$ cat src/rtl/bus_slave.sv
// Wait-stated 32 x 8-bit register slave on a select/request/ready bus.
// A transfer is captured in IDLE, waits WAIT_CYC cycles, then completes with a one-cycle S_ready.
module bus_slave #(
  parameter int WAIT_CYC = 2
) (
  input  logic       clk,
  input  logic       reset,
  input  logic       S_sel,
  input  logic       S_req,
  input  logic       S_wr,
  input  logic [4:0] S_addr,
  input  logic [7:0] S_din,
  output logic [7:0] S_dout,
  output logic       S_ready,
  output logic       S_busy,
  output logic [1:0] dbg_state
);

  // Handshake: a transfer is accepted on a rising edge in IDLE with S_sel && S_req;
  // S_wr/S_addr/S_din are taken on that edge, everything on the bus is ignored until
  // S_ready has pulsed for one cycle, and the next acceptance is the first IDLE edge after it.
  typedef enum logic [1:0] {
    ST_IDLE = 2'd0,
    ST_WAIT = 2'd1,
    ST_ACK  = 2'd2
  } state_t;

  localparam logic [3:0] CNT_INIT = (WAIT_CYC > 0) ? 4'(WAIT_CYC - 1) : 4'd0;

  state_t      state, state_nx;
  logic [3:0]  cnt, cnt_nx;
  logic        accept;
  logic        enter_ack;
  logic        cap_wr;
  logic [4:0]  cap_addr;
  logic [7:0]  cap_din;
  logic        xfer_wr;
  logic [4:0]  xfer_addr;
  logic [7:0]  xfer_din;
  logic [7:0]  mem [32];

  always_comb begin
    state_nx = state;
    cnt_nx   = cnt;
    accept   = 1'b0;
    case (state)
      ST_IDLE: begin
        if (S_sel && S_req) begin
          accept = 1'b1;
          if (WAIT_CYC > 0) begin
            state_nx = ST_WAIT;
            cnt_nx   = CNT_INIT;
          end else begin
            state_nx = ST_ACK;
          end
        end
      end
      ST_WAIT: begin
        if (cnt == 4'd0) state_nx = ST_ACK;
        else             cnt_nx   = cnt - 4'd1;
      end
      ST_ACK:  state_nx = ST_IDLE;
      default: state_nx = ST_IDLE;
    endcase
  end

  // With zero wait states ACK is entered on the accepting edge, so the live bus is used.
  always_comb begin
    enter_ack = (state_nx == ST_ACK);
    xfer_wr   = (state == ST_IDLE) ? S_wr   : cap_wr;
    xfer_addr = (state == ST_IDLE) ? S_addr : cap_addr;
    xfer_din  = (state == ST_IDLE) ? S_din  : cap_din;
  end

  always_ff @(posedge clk or posedge reset) begin
    if (reset) begin
      state    <= ST_IDLE;
      cnt      <= 4'd0;
      S_ready  <= 1'b0;
      S_dout   <= 8'h00;
      cap_wr   <= 1'b0;
      cap_addr <= 5'd0;
      cap_din  <= 8'h00;
      for (int i = 0; i < 32; i++) mem[i] <= 8'h00;
    end else begin
      state   <= state_nx;
      cnt     <= cnt_nx;
      S_ready <= enter_ack;
      if (accept) begin
        cap_wr   <= S_wr;
        cap_addr <= S_addr;
        cap_din  <= S_din;
      end
      if (enter_ack) begin
        if (xfer_wr) mem[xfer_addr] <= xfer_din;
        else         S_dout         <= mem[xfer_addr];
      end
    end
  end

  assign S_busy    = (state != ST_IDLE);
  assign dbg_state = state;

endmodule

$ cat config.mk
export PLATFORM = asap7
export DESIGN_NAME = bus_slave
export DESIGN_NICKNAME = d
export VERILOG_FILES = /design/src/rtl/bus_slave.sv
export SDC_FILE = /design/constraint.sdc
export NUM_CORES = 1
export LEC_CHECK = 0
export ABC_AREA = 0
export BUFFER_PORTS_ARGS = -buffer_cell BUFx4_ASAP7_75t_R
export CAP_MARGIN = 10
export CORE_MARGIN = 1
export CORE_UTILIZATION = 37
export CORNER = BC
export DETAILED_ROUTE_END_ITERATION = 6
export GPL_ROUTABILITY_DRIVEN = 0
export PLACE_DENSITY = 0.63
export RECOVER_POWER = 25
export SYNTH_ARGS = -nofsm -noshare
export SYNTH_HDL_FRONTEND = slang
export SYNTH_SLANG_ARGS = --single-unit
$ cat constraint.sdc
# times in ps, capacitances in fF
create_clock -name clk -period 795 [get_ports clk]
set_clock_uncertainty 15 [all_clocks]
set_input_delay 39.75 -clock clk [delete_from_list [all_inputs] [get_ports clk]]
set_output_delay 39.75 -clock clk [all_outputs]
set_load 3 [all_outputs]
## After elaboration in Yosys (flattened, before gate mapping)

Index checks and enable logic that the tools add are counted.
W data, S select, Z words.

- Reduce and logical (&&, ||, !) cells: 9
- Bitwise operators: 2
- Order comparisons: 2
- Mux-type cells: 17
- Add/sub/neg operators: 1
- Equality and inequality tests: 4

Operators with widths:

| cell | count |
|---|---|
| $bwmux W256 | 1 |
| $bmux W8 S5 | 1 |
| $demux W8 S5 | 1 |
| $mux W8 | 4 |
| $mux W4 | 2 |
| $pmux W4 S2 | 1 |
| $ge A6 B6 Y1 const B | 1 |
| $lt A6 B1 Y1 const B | 1 |
| $not A5 Y6 | 1 |
| $mux W5 | 1 |
| $logic_not A4 Y1 | 1 |
| $mux W2 | 2 |
| $ne A2 B2 Y1 const B | 2 |
| $pmux W2 S2 | 1 |
| $reduce_and A2 Y1 | 2 |
| $reduce_bool A2 Y1 | 2 |
| $sub A4 B1 Y4 const B | 1 |
| $mux W1 | 3 |
| $reduce_and A3 Y1 | 1 |
| $eq A2 B1 Y1 const B | 1 |
| $eq A2 B2 Y1 const B | 1 |
| $logic_and A1 B1 Y1 | 2 |
| $logic_not A2 Y1 | 1 |
| $not A1 Y1 | 1 |

- Bits in registers: 285
- Input bits: 18
- Output and inout bits: 12
- Word-level logic and storage cells: 74

## Depth between registers and ports, before layout

Gate-level depths: netlist of the first run.

- Depth after elaboration: 8
- Gate-level depth with buffers: 11
- Mapped depth without buffers: 7

## Worst setup path after synthesis of the first run

No wires, ideal clock.

- Path kind: flip-flop to flip-flop
- From: reg cnt[0]
- To: reg mem[128] in the netlist's numbering
- Arrival time: 233.8 ps
- Buffers on the path: 3
- Slack: 531.5 ps
- Period minus slack after synthesis: 263.5 ps
- Setup time: 14.7 ps
- Data required time: 765.3 ps
- Cell stages (with the launch flop): 10
- Cells stage by stage: DFFASRHQNx1 -> AND3x1 -> NAND2x1 -> OR5x1 -> BUFx2 -> OR3x1 -> BUFx3 -> BUFx2 -> NAND2x1 -> OA21x2

- Cells in the longest elaborated chain, start to end: 5

Ends and longest elaborated chain:

| what | line | RTL |
|---|---|---|
| start, declared | 31 | `logic [3:0] cnt, cnt_nx;` |
| start signal, assigned | 87 | `cnt <= cnt_nx;` |
| $logic_not A4 Y1 | 59 | `if (cnt == 4'd0) state_nx = ST_ACK;` |
| $mux W2 | 59 |  |
| $pmux W2 S2 | 46 | `case (state)` |
| $eq A2 B2 Y1 | 69 | `enter_ack = (state_nx == ST_ACK);` |
| $reduce_and A2 Y1 (no line) | n/a |  |
| end signal, assigned by index | 95 | `if (xfer_wr) mem[xfer_addr] <= xfer_din;` |
| end, declared | 40 | `logic [7:0] mem [32];` |

No other way between the ends.
A chain may end at the register's enable or synchronous reset.

==> metrics.yaml, run 1 <==
outcome: "complete, but fails checks"
violations: "max-capacitance violations, max-slew violations"
io_buffers: 29
worst_slew_pin_slew_ps: 520
yosysWarnings: 1
cts_tree: "built"
die_w_um: 26.8
dieArea_sq_um: 720
power.density_mw_per_mm2: 9700
fmax_mhz: 2130
grt_overflow_total: 0
seq_power_share_pct: 34.7
p_int_w: 0.00138
rows: 91
post-route-period-util_pct: 59.1
synth_cell_type_count: 33
grt_pass1_wl_um: 8620
drt_iter0_markers: 425
startpoint_type: "input pin"
finalSetupTns_ps: 0
diodes: 0
maxCapViolCount: 1
rsz0062_at_grt: "no"
max-slew-margin-rel_pct: -62.5
numCtsBuffers: 17
use_m4_pct: 2.05
multiInputGateArea_sq_um: 98.1
r2r_cells: 7
grt_usage_pct: 9.39
fillCellCount: 2947
switching_power_w: 0.00101
arrival_ps: 538
synth_area_leaders: "DFFASRHQNx1 47%, OA21x2 11%, AO21x1 9.0%"
clk_path_buf_depth: 3
cp_max_fo: 127
coreArea_sq_um: 609
m2_usage_pct: 23.4
setup_viol_count_final: 0
area_delta_synth_final_pct: 7.56
end_kind: "async pin"
vdd_ir_drop_max_mv: 2.95
total_power_w: 0.00238
wl_um: 5810
finalInstanceArea_sq_um: 245
hpwl_um: 3450
p_comb_share_pct: 48.7
r2r_end: "mem[29]$_DFFE_PP0P_"
h-tree-depth: 1
rrSetupSlack_ps: 365
viasPerCell: 8.15
clkTransAtPathRegs_ps: 12
io_pins: 30
layout-drive-gt1-share_pct: 21.1
p_leak_nw: 131
r2r_start: "S_ready$_DFF_PP0_"
fin_crit_ps: 470
wl_per_cell_um: 2.80
seqCellArea_sq_um: 108
synth_area_per_cell_sq_um: 0.137
nets: 1904
routed-via-count: 16900
busiest_layer: "M2"
holdPathEnd: "cap_addr[2]$_DFFE_PP0P_"
cts_sinks: 284
m3_usage_pct: 18.9
ys_ff_latch: 284
clkPwrFrac_pct: 16.6
grt_max_degree: 128
final_max_slew_viol_count: 128
cts.root.buffer_cell: "BUFx8"
hold_start: "S_addr[2]"
netlist.area_leader.share_pct: 47.2
path_class: "in -> async"
grt_pass1_vias: 14400
placed_cell_area_sq_um: 237
final_cell_mix: "284 x DFFASRHQNx1, 284 x TIEHIx1, 243 x OA21x2, 235 x AO21x1, 216 x INVx1"
ys_seq_area_share_pct: 47.2
firstDrtPassIters: 4
crit_required_ps: 863
postCtsSetupRepairBufs: 0
whs_path_depth: 4
p_sw_share_pct: 42.2
min_path_type: "in -> reg"
finalHoldViolCount: 0
start_util_pct: 37.5
drc: 0
die_y_um: 26.8
ant_nets: 0
post_cts_resized: 0
yosysTopAreaCell: "DFFASRHQNx1"
clock_latency_ps: 68
netlist_area_sq_um: 228
synth_cells: 1665
==> cell type report <==
cell class | instances | share of cell area (%)
flip-flops and latches | 284 | 43.9
multi-input cells | 1008 | 40.0
tie cells | 284 | 5.06
inverters | 218 | 3.92
repair buffers | 73 | 2.57
clock buffers | 24 | 2.42
well taps | 182 | 2.16
clock inverters | 1 | 0.0356
==> worst max-delay path by stage <==
stage                                 start                     to  slack (ps)  depth (start not counted)
after floorplan                       reset  S_dout[0]$_DFFE_PP0P_         198                          1
after CTS                 S_ready$_DFF_PP0_    mem[43]$_DFFE_PP0P_         380                          8
after global routing                  reset     cnt[0]$_DFFE_PP0P_         311                          6
after global placement    S_ready$_DFF_PP0_    mem[62]$_DFFE_PP0P_         389                          8
after detailed placement  S_ready$_DFF_PP0_    mem[57]$_DFFE_PP0P_         383                          8
final                                 reset     cnt[0]$_DFFE_PP0P_         325                          6
==> worst max-delay path: stages <==
cell	delay, ps
BUFx2	11
BUFx4	17
BUFx2	13
INVx1	97
BUFx2	144
BUFx3	87
==> routing by layer <==
metal | part of all wire [%] | routed length, um
M6 | 0.48 | 28
M5 | 1.8 | 102
M4 | 12 | 687
M3 | 49 | 2820
M7 | 0.052 | 3
M2 | 37 | 2170
==> cells in the mapped netlist (all sizes together) <==
cell and number:
AND2 15, AND3 111, AND4 75, AND5 3
AO21 235, AO32 1, AO33 16, AOI211 2
BUF 154, DFFASRHQN 284, INV 218, NAND2 68
NAND3 1, NOR2 128, OA21 243, OA31 8
OAI22 8, OR2 11, OR3 16, OR4 8
OR5 59, TIEHI 1
==> per-stage QoR <==
step	util [%]	std cells	setup WS, ps	hold slack (ps)
3_3_place_gp	38.9	2017	389	28.5
4_1_cts	40.3	2074	380	0.106
2_1_floorplan	-	1948	198	26.9
3_5_place_dp	38.9	2017	383	29.5
5_1_grt	40.3	2074	311	1.55
6_report	40.3	2074	325	3.19
==> power by group through the flow <==
stage / clock (W) / combinational, W / sequential (W)
floorplan: 0 / 0.000998 / 0.000829
global placement: 0 / 0.00113 / 0.000833
detailed placement: 0 / 0.00113 / 0.000834
CTS: 0.000397 / 0.00114 / 0.000825
global route: 0.000412 / 0.00120 / 0.000835
finish: 0.000396 / 0.00116 / 0.000826
==> flip-flops by register name, summed over array words and instances, names as in the netlist <==
register	cells
S_dout	8
S_ready	1
cap_addr	5
cap_din	8
cap_wr	1
cnt	4
dbg_state	1
mem	256
==> kinds of logic (layout without fill, tap and decap cells) <==
kind of cell           after synthesis  count (layout)  synth area share (%)
AOI/OAI and AO/OA                  513             513                  22.4
buffers and inverters              372             316                  9.85
DFF                                284             284                  47.2
other                                1             284                0.0192
and+or+nand+nor                    495             495                  20.6
==> timing repair <==
item	CTS	global route
endpoints found under the setup margin	0	0
endpoints found under the hold margin	54	0
hold buffers	32	0
(Power assumes the default switching activity.)
==> run 2, diff against run 1 <==
Clock period 795 ps to 490 ps, I/O delays scaled along.
==> run 2 against run 1 <==
Compared with the run above:
- the run now ends clean
- sequential share of layout area down 0.58 points
- global-route usage increased by 0.32 points
- critical endpoint is now S_dout[1]$_DFFE_PP0P_
- power increased by 64%
- die area unchanged
- wire length rose by 3.3%
- setup slack got worse by 210 ps
- first-iteration DRC count increased by 16%
- clock-buffer cell count grew 1
- register-to-register slack got worse by 250 ps
==> metrics.yaml, run 2 (synthesis gave the netlist of run 1 again) <==
grt_pass1_vias: 14900  # +3.4%
cts_tree: "built"
max-slew-margin-rel_pct: 13.0  # +76 points
startpoint_type: "flop"
total_power_w: 0.00390  # +64%
finalSetupTns_ps: 0  # unchanged
numCtsBuffers: 17  # unchanged
wl_um: 6010  # +3.3%
firstDrtPassIters: 6  # +2
cts.root.buffer_cell: "BUFx8"
crit_slowest_cell: "DFFASRHQNx1"
wl_m3_um: 2920  # +3.5%
final_cell_mix: "284 x DFFASRHQNx1, 284 x TIEHIx1, 243 x OA21x2, 235 x AO21x1, 216 x INVx1"
m2_length_um: 2240  # +3.5%
outcome: "complete, no violations"
cpLargestDelayFamily: "simple AND/OR/NAND/NOR gates"
end_kind: "flop"
cp_max_fo: 51  # -60%
nets: 1938  # +1.8%
use_m4_pct: 2.57  # +0.52 points
start_util_pct: 37.5  # unchanged
path_buf_inv: 2  # -4
coreArea_sq_um: 609  # unchanged
finalInstanceArea_sq_um: 249  # +1.3%
placed_cell_area_sq_um: 238  # +0.50%
power.density_mw_per_mm2: 15700  # +62%
clk_path_buf_depth: 3  # unchanged
rsz0062_at_grt: "no"
wl_per_cell_um: 2.85  # +1.5%
rows: 91  # unchanged
cts_sinks: 284  # unchanged
busiest_layer: "M2"
final_max_slew_viol_count: 0  # -100%
p_leak_nw: 134  # +2.1%
m2_usage_pct: 23.7  # +0.32 points
clock_latency_ps: 67  # about the same
die_w_um: 26.8  # unchanged
setup_slack_ps: 118  # -207 ps
critical_path.cell_chain: "AND2x6 > INVx6 > AND3x2 > BUFx3 > OA21x2 > OR4x1 > AO33x2 > OA31x2"
io_buffers: 29  # unchanged
post-route-period-util_pct: 75.9
dp_slack_ps: 130  # -253 ps
fillCellCount: 2941  # -0.20%
vdd_ir_drop_max_mv: 5.81  # +97%
diodes: 0  # unchanged
postCtsHoldBufs: 54  # +69%
top_register: "mem"
h-tree-depth: 1  # unchanged
routed-via-count: 17200  # +1.5%
layout-drive-gt1-share_pct: 22.6  # +1.5 points
worst_slew_pin_slew_ps: 278  # -242 ps
finalHoldViolCount: 0  # unchanged
top_regs: "mem: 256 flops, S_dout: 8 flops, cap_din: 8 flops"
largest_reg_flops: 256  # unchanged
fin_crit_ps: 372
dieArea_sq_um: 720  # unchanged
path_class: "reg -> reg"
grt_overflow_total: 0  # unchanged
max_stage_delay_ps: 68  # -77 ps
route.m4.wl_um: 708  # +3.1%
grt_max_degree: 99  # -23%
min_path_type: "in -> reg"
ant_nets: 0  # unchanged
postCtsSetupRepairBufs: 0  # unchanged
maxCapViolCount: 0  # -1
die_y_um: 26.8  # unchanged
clkTransAtPathRegs_ps: 13  # about the same
arrival_ps: 408  # -130 ps
crit_required_ps: 526  # -338 ps
viasPerCell: 8.13  # -0.25%
setup_viol_count_final: 0  # unchanged
drc: 0  # unchanged
grt_usage_pct: 9.71  # +0.32 points
drt_iter0_markers: 494  # +16%
hpwl_um: 3640  # +5.6%
fin_util_pct: 40.8  # +0.54 points
area_delta_synth_final_pct: 8.99
io_pins: 30  # unchanged
m3_usage_pct: 19.6  # +0.72 points
fmax_mhz: 2690
post_cts_resized: 0  # unchanged
grt_pass1_wl_um: 8880  # +3.0%
## run 2: changes by cell type in the layout (fill, tap and decap cells not counted), sizes merged
cell	previous run	this run
BUF	97	132
INV	219	220
## run 2: through the flow
| stage | hold slack, ps | cells |
|---|---|---|
| 2_1_floorplan | 14.4 | 1948 |
| 3_3_place_gp | 28.7 | 2027 |
| 3_5_place_dp | 30.0 | 2027 |
| 4_1_cts | 6.09 | 2108 |
| 5_1_grt | 7.57 | 2110 |
| 6_report | 9.42 | 2110 |
## run 2: path summary, 6_finish.rpt
| path | cells past startpoint | to | slack (ps) | start |
|---|---|---|---|---|
| max | 8 | S_dout[1]$_DFFE_PP0P_ | 118 | S_ready$_DFF_PP0_ |
| min | 6 | cap_wr$_DFFE_PP0P_ | 9 | S_wr |
| max reg2reg | 8 | S_dout[1]$_DFFE_PP0P_ | 118 | S_ready$_DFF_PP0_ |
| min reg2reg | 1 | cnt[1]$_DFFE_PP0P_ | 30 | cnt[1]$_DFFE_PP0P_ |
| max in group asynchronous | 8 | mem[79]$_DFFE_PP0P_ | 148 | reset |
| min in group asynchronous | 6 | mem[158]$_DFFE_PP0P_ | 45 | reset |
## run 2: layout make-up
class / instances / area, sq um / area share [%]
flip-flops and latches: 284 / 108 / 43.3
multi-input cells: 1008 / 98.1 / 39.4
clock buffers: 25 / 6.23 / 2.50
repair buffers: 107 / 9.23 / 3.71
clock inverters: 2 / 0.160 / 0.0645
inverters: 218 / 9.62 / 3.87
tie cells: 284 / 12.4 / 5.00
well taps: 182 / 5.31 / 2.13
## run 2: power breakdown
part           total (W)  switching, W  internal (W)
Clock           0.000665      0.000312      0.000353
Sequential       0.00134      0.000185       0.00115
Combinational    0.00190       0.00115      0.000752
## run 2: layer usage
| metal | part of all wire (%) | vias up |
|---|---|---|
| M6 | 0 | 0 |
| M1 | - | 5915 |
| M5 | 2.2 | 0 |
| M3 | 49 | 1337 |
| M4 | 12 | 112 |
| M7 | 0 | - |
| M2 | 37 | 9789 |
## run 2: tightest hold or removal path, cell delays in order
cell and delay [ps]:
BUFx2 10, BUFx4 17, BUFx2 13, OR2x2 15, BUFx2 12, OA21x2 11
==> run 3, diff against run 2 <==
Settings changed: ABC_AREA 0 to 1.
Clock period 490 ps to 373 ps, I/O delays scaled along.
==> run 3 against run 2 <==
Compared with the run above:
- wire length decreased by 1.3%
- largest cell class is now multi-input gates
- highest routed layer is now M7
- non-clock buffer count increased by 45
- die area increased by 5.4%
- sequential share of layout area decreased by 3.2 points
- combinational power increased by 100%
- clock-buffer cell count unchanged
- cell area increased by 8.0%
- first-iteration DRC count decreased by 12%
==> metrics.yaml, run 3 <==
outcome: "complete, no violations"
wl_um: 5930  # -1.3%
seq_power_share_pct: 28.4  # -5.9 points
synth_cell_type_count: 33  # unchanged
diodes: 0  # unchanged
p_sw_share_pct: 48.9  # +6.8 points
finalSetupTns_ps: 0  # unchanged
path_class: "reg -> reg"
synth_cells: 1717  # +3.1%
nets: 2040  # +5.3%
p_comb_share_pct: 58.2  # +9.6 points
cts_tree: "built"
post_cts_resized: 0  # unchanged
end_kind: "flop"
clk_path_buf_depth: 3  # unchanged
max-slew-margin-rel_pct: 22.9  # +9.9 points
startpoint_type: "flop"
io_pins: 30  # unchanged
firstDrtPassIters: 6  # unchanged
grt_max_degree: 68  # -31%
placed_cell_area_sq_um: 258  # +8.1%
cts.root.buffer_cell: "BUFx8"
synth_area_per_cell_sq_um: 0.141  # +2.6%
synth_area_leaders: "DFFASRHQNx1 45%, OAI21x1 10%, AO21x1 10%"
netlist_top_cells_count: "284 x DFFASRHQNx1, 275 x AO21x1, 242 x NOR2x1, 208 x OAI21x1, 166 x INVx1"
finalInstanceArea_sq_um: 269  # +8.0%
clkPwrFrac_pct: 13.3  # -3.7 points
grt_pass1_wl_um: 8920  # +0.35%
rsz0062_at_grt: "no"
drt_iter0_markers: 435  # -12%
start_util_pct: 37.3  # -0.15 points
netlist_area_sq_um: 241  # +5.8%
crit_required_ps: 406  # -120 ps
yosysWarnings: 1  # unchanged
die_w_um: 27.5  # +2.6%
yosysMostFrequentCell: "DFFASRHQNx1"
io_buffers: 29  # unchanged
worst_slew_pin_slew_ps: 247  # -31.6 ps
setup_viol_count_final: 0  # unchanged
top_register: "mem"
power.density_mw_per_mm2: 24500  # +56%
fin_crit_ps: 337  # -34.4 ps
synthFlopType: "DFFASRHQNx1"
largest_reg_flops: 256  # unchanged
vdd_ir_drop_max_mv: 10.1  # +74%
top_regs: "mem: 256 flops, S_dout: 8 flops, cap_din: 8 flops"
p_leak_nw: 132  # -0.90%
numCtsBuffers: 17  # unchanged
coreArea_sq_um: 647  # +6.2%
die_y_um: 27.5  # +2.6%
cp_max_fo: 36  # -29%
switching_power_w: 0.00321  # +95%
post-route-period-util_pct: 90.5  # +15 points
multiInputGateArea_sq_um: 114  # +16%
area_delta_synth_final_pct: 11.2
drc: 0  # unchanged
min_path_type: "in -> reg"
ys_ff_latch: 284  # unchanged
maxCapViolCount: 0  # unchanged
grt_pass1_vias: 14900  # unchanged
clkTransAtPathRegs_ps: 13  # about the same
fillCellCount: 3147  # +7.0%
wl_per_cell_um: 2.61  # -8.1%
cts_sinks: 284  # unchanged
yosysTopAreaCell: "DFFASRHQNx1"
netlist.area_leader.share_pct: 44.6  # -2.6 points
arrival_ps: 370  # -37 ps
h-tree-depth: 1  # unchanged
hpwl_um: 3920  # +7.7%
final_max_slew_viol_count: 0  # unchanged
viasPerCell: 7.42  # -8.8%
layout-drive-gt1-share_pct: 11.9  # -11 points
synthArstFlopShare_pct: 100  # unchanged
ant_nets: 0  # unchanged
grt_usage_pct: 9.34  # -0.37 points
grt_overflow_total: 0  # unchanged
seqCellArea_sq_um: 108  # unchanged
holdWs_ps: 6.36  # -3.06 ps
clock_latency_ps: 68  # about the same
rows: 94  # +3.3%
postCtsSetupRepairBufs: 0  # unchanged
p_int_w: 0.00336  # +49%
routed-via-count: 16800  # -2.0%
dieArea_sq_um: 759  # +5.4%
ys_seq_area_share_pct: 44.6  # -2.6 points
finalHoldViolCount: 0  # unchanged
fmax_mhz: 2960  # +10%
final_cell_mix: "284 x DFFASRHQNx1, 284 x TIEHIx1, 275 x AO21x1, 239 x NOR2x1, 208 x OAI21x1"
==> run 3: cell types whose count changed in the layout (fill, tap and decap cells not counted), moves of 17 or more <==
| cell | before | now |
|---|---|---|
| OA21x2 | 243 | 16 |
| OAI21x1 | 0 | 208 |
| AOI21x1 | 0 | 113 |
| NOR2x1 | 126 | 239 |
| AND3x1 | 107 | 11 |
| AND4x1 | 75 | 0 |
| NAND2x1 | 68 | 136 |
| OR5x1 | 59 | 0 |
| INVx1 | 216 | 166 |
| AO21x1 | 235 | 275 |
| AOI22x1 | 0 | 20 |
| NAND3x1 | 1 | 21 |
| NAND2x2 | 0 | 18 |
| BUFx3 | 15 | 32 |
==> run 3: cell families (layout without fill, tap and decap cells) <==
| logic type | count (synthesis) | count (layout) | share of synthesized area (%) |
|---|---|---|---|
| AO/OA/AOI/OAI | 653 | 653 | 28.6 |
| AND/OR/NAND/NOR | 458 | 458 | 18.4 |
| buffers and inverters | 321 | 352 | 8.43 |
| flip-flops | 284 | 284 | 44.6 |
| other | 1 | 284 | 0.0181 |
==> run 3: timing repair <==
item / 4_1_cts / 5_1_grt
hold buffers: 66 / 0
endpoints found under the hold margin: 91 / 0
setup endpoints to repair: 0 / 0
==> run 3: power groups by stage <==
stage | combinational, W | sequential (W) | clock [W]
2_1_floorplan | 0.00319 | 0.00187 | 0
3_3_place_gp | 0.00374 | 0.00189 | 0
3_5_place_dp | 0.00376 | 0.00190 | 0
4_1_cts | 0.00381 | 0.00187 | 0.000884
5_1_grt | 0.00397 | 0.00189 | 0.000915
6_report | 0.00383 | 0.00187 | 0.000875
==> run 3: final cells by class <==
class | count | area share [%]
sequential | 284 | 40.1
tap | 236 | 2.56
tie | 284 | 4.63
timing repair buffer | 152 | 5.13
clock inverter | 3 | 0.103
clock buffer | 25 | 2.30
inverter | 172 | 2.88
multi-input combinational | 1111 | 42.3
==> run 3: per-layer routing <==
metal	part of all wire (%)	GRT usage [%]	wire length, um
M5	2.2	1.34	128
M6	0.017	0	1
M4	9.4	1.52	555
M3	51	19.6	3030
M7	0.15	0.132	9
M2	37	22.9	2210
==> run 3: worst paths after layout <==
| kind | from | endpoint | slack [ps] | cells past startpoint |
|---|---|---|---|---|
| max in group asynchronous | reset | mem[103]$_DFFE_PP0P_ | 215 | 6 |
| hold / removal | S_sel | cap_addr[0]$_DFFE_PP0P_ | 6 | 5 |
| hold reg to reg | cnt[1]$_DFFE_PP0P_ | cnt[1]$_DFFE_PP0P_ | 26 | 1 |
| min in group asynchronous | reset | mem[109]$_DFFE_PP0P_ | 36 | 6 |
| setup / recovery | S_ready$_DFF_PP0_ | S_dout[2]$_DFFE_PP0P_ | 36 | 10 |
| setup reg to reg | S_ready$_DFF_PP0_ | S_dout[2]$_DFFE_PP0P_ | 36 | 10 |
==> run 3: critical path, stage by stage (launching register included) <==
cell	delay, ps
DFFASRHQNx1	49
BUFx3	26
AOI21x1	14
AOI21x1	27
BUFx6f	33
NAND2x1	57
OAI22x1	23
NOR2x1	13
AOI21x1	11
AOI21x1	10
AOI21x1	10
==> run 3: stage by stage <==
stage / cells / power [W] / util [%] / worst slack, ps
finish: 2267 / 0.00657 / 41.5 / 35.6
CTS: 2267 / 0.00657 / 41.6 / 45.2
global route: 2267 / 0.00677 / 41.5 / 26.5
floorplan: 2000 / 0.00506 / - / 72.4
global placement: 2173 / 0.00563 / 39.8 / 50.7
detailed placement: 2173 / 0.00565 / 39.8 / 48.5
